### config.mk
export PLATFORM = asap7
export DESIGN_NAME = alu_cmd_driver
export DESIGN_NICKNAME = d
export VERILOG_FILES = /design/src/rtl/alu_cmd_driver.sv
export SDC_FILE = /design/constraint.sdc
export NUM_CORES = 1
export LEC_CHECK = 0
export ABC_AREA = 1
export BUFFER_PORTS_ARGS = -buffer_cell BUFx4_ASAP7_75t_R
export CAP_MARGIN = 20
export CORE_MARGIN = 1
export CORE_UTILIZATION = 59
export CORNER = BC
export CTS_CLUSTER_DIAMETER = 15
export DETAILED_ROUTE_END_ITERATION = 6
export PLACE_DENSITY = 0.87
export SKIP_LAST_GASP = 1
export SYNTH_ARGS = -nofsm -noshare
export SYNTH_HDL_FRONTEND = slang
export SYNTH_SLANG_ARGS = --single-unit
### constraint.sdc
# times in ps, capacitances in fF
create_clock -name clk -period 530 [get_ports clk]
set_input_delay 53 -clock clk [delete_from_list [all_inputs] [get_ports clk]]
set_output_delay 53 -clock clk [all_outputs]
set_load 2 [all_outputs]
### src/rtl/alu_cmd_driver.sv
// Sequences one host command at a time into an attached alu_top and returns its result.
// Latency: LATENCY+1 cycles from accept to rsp_valid for legal ops, immediate RESP for /0 or %0.
// Backpressure: cmd_ready only in IDLE; response held in RESP until rsp_ready.
module alu_cmd_driver #(
  parameter int N       = 4,
  parameter int LATENCY = 1
) (
  input  logic             clk,
  input  logic             reset,
  input  logic             cmd_valid,
  output logic             cmd_ready,
  input  logic [N-1:0]     cmd_op1,
  input  logic [N-1:0]     cmd_op2,
  input  logic [3:0]       cmd_sel,
  output logic [N-1:0]     alu_operand1,
  output logic [N-1:0]     alu_operand2,
  output logic [3:0]       alu_select,
  input  logic [2*N-1:0]   alu_result,
  output logic             rsp_valid,
  input  logic             rsp_ready,
  output logic [2*N-1:0]   rsp_result,
  output logic [3:0]       rsp_sel,
  output logic             rsp_err,
  output logic             busy,
  output logic [15:0]      op_count
);

  // Wait counter is 4 bits wide, enough for LATENCY 0..15.
  localparam logic [3:0] LAT_CNT = 4'(LATENCY);

  typedef enum logic [1:0] {
    IDLE = 2'd0,
    WAIT = 2'd1,
    RESP = 2'd2
  } state_t;

  state_t           state_q, state_d;
  logic [3:0]       cnt_q, cnt_d;
  logic [N-1:0]     op1_q, op1_d;
  logic [N-1:0]     op2_q, op2_d;
  logic [3:0]       sel_q, sel_d;
  logic [2*N-1:0]   res_q, res_d;
  logic [3:0]       rsel_q, rsel_d;
  logic             err_q, err_d;
  logic [15:0]      ops_q, ops_d;
  logic             cmd_illegal;

  // Divide and modulo by zero are never sent to the ALU.
  assign cmd_illegal = ((cmd_sel == 4'd3) || (cmd_sel == 4'd4)) && (cmd_op2 == '0);

  // Next-state and datapath decisions for the three-state sequencer.
  always_comb begin
    state_d = state_q;
    cnt_d   = cnt_q;
    op1_d   = op1_q;
    op2_d   = op2_q;
    sel_d   = sel_q;
    res_d   = res_q;
    rsel_d  = rsel_q;
    err_d   = err_q;
    ops_d   = ops_q;
    case (state_q)
      IDLE: begin
        if (cmd_valid) begin
          rsel_d = cmd_sel;
          if (cmd_illegal) begin
            // ALU outputs keep the previous command; error response goes out directly.
            res_d   = '0;
            err_d   = 1'b1;
            state_d = RESP;
          end else begin
            op1_d   = cmd_op1;
            op2_d   = cmd_op2;
            sel_d   = cmd_sel;
            cnt_d   = LAT_CNT;
            state_d = WAIT;
          end
        end
      end
      WAIT: begin
        if (cnt_q == 4'd0) begin
          res_d   = alu_result;
          err_d   = 1'b0;
          state_d = RESP;
        end else begin
          cnt_d = cnt_q - 4'd1;
        end
      end
      RESP: begin
        // Return to IDLE only; a new command waits for the next cycle.
        if (rsp_ready) begin
          ops_d   = ops_q + 16'd1;
          state_d = IDLE;
        end
      end
      default: state_d = IDLE;
    endcase
  end

  // State and output registers; reset wins over any handshake in flight.
  always_ff @(posedge clk) begin
    if (reset) begin
      state_q <= IDLE;
      cnt_q   <= '0;
      op1_q   <= '0;
      op2_q   <= '0;
      sel_q   <= '0;
      res_q   <= '0;
      rsel_q  <= '0;
      err_q   <= 1'b0;
      ops_q   <= '0;
    end else begin
      state_q <= state_d;
      cnt_q   <= cnt_d;
      op1_q   <= op1_d;
      op2_q   <= op2_d;
      sel_q   <= sel_d;
      res_q   <= res_d;
      rsel_q  <= rsel_d;
      err_q   <= err_d;
      ops_q   <= ops_d;
    end
  end

  assign cmd_ready    = (state_q == IDLE);
  assign rsp_valid    = (state_q == RESP);
  assign busy         = (state_q != IDLE);
  assign alu_operand1 = op1_q;
  assign alu_operand2 = op2_q;
  assign alu_select   = sel_q;
  assign rsp_result   = res_q;
  assign rsp_sel      = rsel_q;
  assign rsp_err      = err_q;
  assign op_count     = ops_q;

endmodule

==> reports/results.tsv, run 1 <==
stage	metric	value	unit
final_layout	ANT cells	0	
final_layout	share of cells above drive strength 1	0.314	
final_layout	area delta synth->final	22.3	%
final_layout	Final Non-Filler Cells	418	
critical_path	worst r2r dst	rsp_result[2]	
critical_path	kind of critical path	flop to primary output	
yosys	largest family of logic cells by synthesized area	simple AND/OR/NAND/NOR gates	
timing	final setup fails	0	
pwr	Design Power	0.337	mW
grt	busiest grt layer	M3	
yosys	Mapped Area	37.5	um^2
yosys	sequential area share after synthesis	0.365	
yosys	area share of the largest cell type after synthesis	0.365	
yosys	Synth area leaders	DFFHQNx1, NOR2x1, INVx1	
clock_network	Max Buffers Root-to-Sink	2	
critical_path	Bufs and invs on worst path	3	
clock_network	Post-CTS Setup Bufs	0	
yosys	Yosys reg bits	47	
clock_network	post_cts resized	0	
floorplanning	I/O pin cnt	68	
yosys	most frequent cell after synthesis	INVx1	
critical_path	Cell Chain, Critical Path	INVx2, NAND2x1, INVx1, BUFx4	
placement	dpl hpwl	476	um
yosys	post-synthesis adder-cell area fraction	0	
yosys	top cells by count, synth	INVx1, DFFHQNx1, NOR2x1, NAND2x1, OAI21x1	
floorplanning	Starting Density	0.604	
detailed_routing	DRT iter0 DRCs	42	
critical_path	Crit. Startpoint	state_q[1]	
grt	largest net degree at the start of global routing	29	
yosys	post-synthesis xor/xnor area fraction	0	
timing	Slew HR	0.513	
floorplanning	row count	29	
critical_path	Worst Path Max Fanout	13	
detailed_routing	vias per inst	5.90	
timing	post-route setup TNS	0	ps
clock_network	hold buffer count at cts	0	
floorplanning	Die ar.	99.5	um^2
detailed_routing	final WL	610	um
grt	GRT Total Usage	0.0796	
yosys	post-synth top area cell	DFFHQNx1	
timing	Min Clock Period, post-route	249	ps
clock_network	Clock Pin Slew Worst Setup and Hold Paths	35	ps
timing	Final Cycle Share	0.470	
yosys	Compound-Gate Fraction of Synth Area	0.212	
timing	Peak Freq	4020	MHz
yosys	Syn Inst Count	295	
detailed_routing	Pre-Repair DR Iteration Count	4	
yosys	syn nets	319	
timing	Final Slew Violations	0	
grt	first-pass GRT wire length	1050	um
timing	unrepaired setup endpoints after global routing	no	
yosys	share of flip-flops with an asynchronous set or reset	0	
clock_network	total CTS buffers	5	
timing	Clock Skew	4.27	ps
pwr	pwr/cell area	7340	nW/um^2
pwr	Lkg Pwr	27.1	nW
critical_path	CP endpoint kind	primary output	
critical_path	critical path arrival	196	ps
critical_path	crit-path leading delay family	flip-flops	
job	Max-Cap Viols	0	
detailed_routing	detailed-route via count	2468	
yosys	simple-gate share of the synthesized area	0.312	
grt	GR Util M4	0.0390	
critical_path	R2R setup slack	310	ps
grt	grt M2 use	0.153	
critical_path	slowest CP cell	DFFHQNx1	
floorplanning	core area	62.2	um^2
floorplanning	Die Ht	9.97	um
yosys	top_reg_cell synth	DFFHQNx1	
detailed_routing	wire per inst	1.46	um
critical_path	Crit Reg-Reg Startpoint	state_q[1]	
clock_network	clock latency on the worst-skew pair	42	ps
grt	vias in the first global route	2526	
pwr	worst vdd ir	0.00249	V
clock_network	clock tree root driver cell	BUFx2	
timing	worst slew pin tran	156	ps
detailed_routing	DRT antenna net count	0	
clock_network	clock sinks	47	
critical_path	WP depth	4	
detailed_routing	DRC violations left	0	
placement	GPL Wtd Cong	0.529	
critical_path	Reg2Reg Depth	6	
timing	Hold Violations, Final	0	
critical_path	slowest cell delay on critical path	79	ps
status	status	finished clean	
critical_path	WP data required	477	ps
final_layout	Final #Nets	383	
placement	placed cell count	410	
critical_path	capture point of the worst path	rsp_valid	
yosys	Synth cell types	28	
grt	M3 Use GR	0.164	
critical_path	Worst setup SP type	flop	
clock_network	TritonCTS clock tree	built	
yosys	Yosys warnings	1	
placement	I/O Buffers	67	
grt	grt ovf	0	
floorplanning	Die Span X	9.97	um
clock_network	H-tree depth reported by CTS	2	
min_path	Min-Delay Path Class	primary input to flop	
yosys	Avg Inst Size Synth	0.127	um^2
## layer usage
layer	share of wire	wire, um
M3	0.48	291
M7	0	0
M6	0	0
M2	0.36	221
M4	0.098	60
M5	0.059	36
## worst reg2reg max path, stage delays in order (launching register included)
cell	delay [ps]
DFFHQNx1	76
NAND2x2	35
INVx4	10
AOI21x1	26
NAND2x2	26
AND2x2	29
NOR2x2	8
## sequential cells by signal, indices dropped and copies added (netlist names)
name and count:
alu_operand1 4, alu_operand2 4, alu_select 4, cnt_q 4, op_count 16, rsp_err 1
rsp_result 8, rsp_sel 4, state_q 2
## cell usage in the layout (no fill, tap or decap), types with 2 or more instances in the layout
cell and n:
BUFx4 67, NOR2x1 37, NAND3x1 9, OAI21x1 18, NAND2x2 2, NAND2x1 25
DFFHQNx1 47, AND2x4 4, AOI21x1 15, BUFx4f 2, BUFx2 5, AND2x2 6
AO21x1 6, INVx2 3, OA21x2 10, AOI211x1 12, AND3x1 17, INVx1 58
NOR2x2 7
## kinds of logic after synthesis
kind of cell           count (synthesis)
AO/OA/AOI/OAI                         64
AND/OR/NAND/NOR                      111
buffers and inverters                 73
flip-flops                            47
## metrics by stage
| stage | setup slack [ps] | instance area (um^2) | hold WS (ps) | utilization |
|---|---|---|---|---|
| 2_1_floorplan | 350 | 37.5 | 35.1 | - |
| 3_3_place_gp | 298 | 44.9 | 36.0 | 0.722 |
| 3_5_place_dp | 297 | 44.9 | 36.3 | 0.722 |
| 4_1_cts | 280 | 45.9 | 26.7 | 0.738 |
| 5_1_grt | 272 | 45.9 | 24.9 | 0.738 |
| 6_report | 281 | 45.9 | 26.2 | 0.738 |
## how the worst min path moves through the flow
stage | start | endpoint | slack [ps] | cells past startpoint
after detailed placement | op_count[9] | op_count[9] | 36 | 1
after global placement | alu_operand2[3] | alu_operand2[3] | 36 | 1
final | cmd_op1[3] | alu_operand1[3] | 26 | 3
after floorplan | alu_operand2[3] | alu_operand2[3] | 35 | 1
after global routing | cmd_op1[1] | alu_operand1[1] | 25 | 3
after CTS | cmd_op1[1] | alu_operand1[1] | 27 | 3
## cell type report
cell class	count	area [um^2]
clock buffer	8	1.04
fill	321	16.3
inverter	63	2.95
multi-input combinational	175	19.7
sequential	47	13.7
tap	58	1.69
timing repair buffer	67	6.84
## report_power, final
part           total [mW]  internal, mW  switching (mW)
clock              0.0927        0.0470          0.0457
sequential          0.154         0.147         0.00779
combinational      0.0898        0.0422          0.0475
No activity file was read; power rests on OpenSTA's default activity.
==> run 2, diff against run 1 <==
- ABC_AREA: 1 -> 0
- CORE_UTILIZATION: 59 -> 53
- PLACE_DENSITY: 0.87 -> 0.81
- clock period: 530 -> 255 ps (I/O delays scaled with it)
==> run 2 against run 1 <==
  * Final cell count decreased by 9.6%
  * Highest routed layer unchanged
  * Die area down 3.8%
  * Area after synthesis is 14% lower
  * Combinational power increased by 41%
  * Core utilization decreased by 4.4 points
==> reports/results.tsv, run 2 <==
stage	metric	value	unit
timing	post-route setup TNS	0	ps
min_path	worst hold start	cmd_op1[0]	
yosys	Avg Inst Size Synth	0.125	um^2
timing	unrepaired setup endpoints after global routing	no	
final_layout	commonest non-fill, non-tap cell in the layout	BUFx4	
yosys	Synth area leaders	DFFHQNx1, INVx1, AO21x1	
grt	largest net degree at the start of global routing	22	
clock_network	Max Buffers Root-to-Sink	2	
detailed_routing	M4 routed wirelength	42	um
timing	final worst setup slack	29.0	ps
clock_network	clock tree root driver cell	BUFx2	
timing	worst slew pin tran	97.5	ps
yosys	share of flip-flops with an asynchronous set or reset	0	
final_layout	max FFs per register	16	
final_layout	Fillers	342	
detailed_routing	DRT antenna net count	0	
critical_path	R2R setup slack	29	ps
grt	GRT Total Usage	0.0804	
detailed_routing	Pre-Repair DR Iteration Count	4	
placement	DP Area	39.8	um^2
timing	final setup fails	0	
yosys	Syn Inst Count	257	
detailed_routing	DRT iter0 DRCs	56	
timing	Fin Hold WS	7.16	ps
critical_path	CP endpoint kind	flop	
min_path	Min-Delay Path Class	primary input to flop	
yosys	post-synth top area cell	DFFHQNx1	
grt	grt ovf	0	
floorplanning	I/O pin cnt	68	
timing	Slew HR	0.695	
timing	Peak Freq	4430	MHz
floorplanning	Die Span X	9.78	um
critical_path	Worst setup SP type	flop	
detailed_routing	DRC violations left	0	
critical_path	slowest CP cell	AND3x1	
detailed_routing	wire per inst	1.59	um
clock_network	TritonCTS clock tree	built	
placement	dpl hpwl	464	um
yosys	sequential area share after synthesis	0.427	
min_path	hold endpoint	alu_operand1[0]	
timing	Final Slew Violations	0	
placement	pre-CTS WS	30.4	ps
final_layout	ANT cells	0	
status	status	finished clean	
clock_network	Post-CTS Setup Bufs	0	
critical_path	WP data required	295	ps
job	Max-Cap Viols	0	
clock_network	clock sinks	47	
yosys	most frequent cell after synthesis	INVx1	
critical_path	worst r2r dst	cnt_q[3]	
critical_path	kind of critical path	flop to flop	
critical_path	Crit Reg-Reg Startpoint	state_q[0]	
detailed_routing	wl on M2	224	um
final_layout	share of cells above drive strength 1	0.370	
floorplanning	Die Ht	9.78	um
final_layout	most frequent cells in the layout	BUFx4, INVx1, DFFHQNx1	
clock_network	total CTS buffers	5	
timing	Final Cycle Share	0.886	
final_layout	area delta synth->final	26.4	%
floorplanning	core area	58.4	um^2
critical_path	Reg2Reg Depth	4	
timing	Min Clock Period, post-route	226	ps
yosys	area share of the largest cell type after synthesis	0.427	
detailed_routing	vias per inst	6.48	
pwr	Lkg Pwr	25.3	nW
clock_network	H-tree depth reported by CTS	2	
detailed_routing	Top Layer Used	M5	
clock_network	clock latency on the worst-skew pair	41	ps
critical_path	Cell Chain, Critical Path	BUFx3, AND3x1, NAND2x1, OA211x2	
floorplanning	Starting Density	0.550	
final_layout	Final Cell Area	40.6	um^2
yosys	Yosys warnings	1	
critical_path	Worst Path Max Fanout	18	
placement	GPL Wtd Cong	0.530	
grt	vias in the first global route	2283	
critical_path	Bufs and invs on worst path	1	
yosys	Yosys reg bits	47	
detailed_routing	M3 routed WL	298	um
yosys	Synth cell types	26	
yosys	syn nets	281	
detailed_routing	final WL	602	um
yosys	top_reg_cell synth	DFFHQNx1	
floorplanning	row count	28	
critical_path	crit-path leading delay family	simple AND/OR/NAND/NOR gates	
detailed_routing	detailed-route via count	2449	
clock_network	Clock Pin Slew Worst Setup and Hold Paths	31	ps
yosys	top cells by count, synth	INVx1, DFFHQNx1, AO21x1, AND3x1, OA211x2	
grt	first-pass GRT wire length	1010	um
critical_path	critical path arrival	266	ps
timing	Clock Skew	4.00	ps
timing	Hold Violations, Final	0	
pwr	pwr/cell area	14300	nW/um^2
placement	I/O Buffers	67	
min_path	worst hold path depth	2	
pwr	worst vdd ir	0.00321	V
floorplanning	Die ar.	95.7	um^2
critical_path	slowest cell delay on critical path	56	ps
final_layout	Final #Nets	346	
yosys	Mapped Area	32.1	um^2
[run 2: changes by cell type after synthesis, sizes merged, moves of 11 or more]
cell,before,now
OR3,0,12
NOR2,44,3
NAND2,27,13
OAI21,18,5
AO21,6,23
AOI211,12,1
OA211,1,17
[run 2: power by group]
| group | leakage [nW] | internal, mW | switching (mW) | total, mW |
|---|---|---|---|---|
| Sequential | 7.68 | 0.297 | 0.00655 | 0.303 |
| Clock | 0.533 | 0.0627 | 0.0865 | 0.149 |
| Combinational | 17.1 | 0.0689 | 0.0579 | 0.127 |
[run 2: worst max path at each step]
stage | startpoint | endpoint | slack, ps | cells after the start
final | state_q[0] | cnt_q[3] | 29 | 4
after global routing | state_q[0] | cnt_q[3] | 24 | 4
after CTS | state_q[0] | cnt_q[3] | 33 | 4
after detailed placement | state_q[0] | cnt_q[3] | 30 | 4
after global placement | state_q[0] | cnt_q[3] | 32 | 4
after floorplan | state_q[0] | op_count[14] | 43 | 7
[run 2: layout make-up]
| type | count | area (um^2) | share of cell area |
|---|---|---|---|
| multi-input combinational | 142 | 14.8 | 0.366 |
| timing repair buffer | 73 | 7.35 | 0.181 |
| clock buffer | 7 | 0.714 | 0.0176 |
| tap | 56 | 1.63 | 0.0403 |
| sequential | 47 | 13.7 | 0.338 |
| inverter | 53 | 2.33 | 0.0575 |
[run 2: logic make-up after synthesis]
family | share of synthesized area
AO/OA/AOI/OAI | 0.229
XOR/XNOR | 0.0250
flip-flops | 0.427
AND/OR/NAND/NOR | 0.209
buffers and inverters | 0.111
[run 2: timing repair]
| action | 4_1_cts | 5_1_grt |
|---|---|---|
| hold buffers | 0 | 1 |
| resized for setup | 0 | 0 |
| endpoints found under the hold margin | 0 | 2 |
[run 2: through the flow]
step / cells / util / power, mW
finish: 378 / 0.695 / 0.579
floorplan: 257 / - / 0.396
global placement: 370 / 0.681 / 0.440
global route: 378 / 0.695 / 0.596
detailed placement: 370 / 0.681 / 0.441
CTS: 377 / 0.694 / 0.581
[run 2: per-layer routing]
layer	global-route usage	vias to the layer above
M7	0	-
M6	0	0
M5	0.0384	0
M4	0.0314	54
M3	0.155	131
M2	0.169	1264
M1	-	1000
[run 2: worst register-to-register path, stage by stage, from the launching register on]
cell      delay [ps]
DFFHQNx1          45
BUFx3             23
AND3x1            57
NAND2x1           54
OA211x2           46
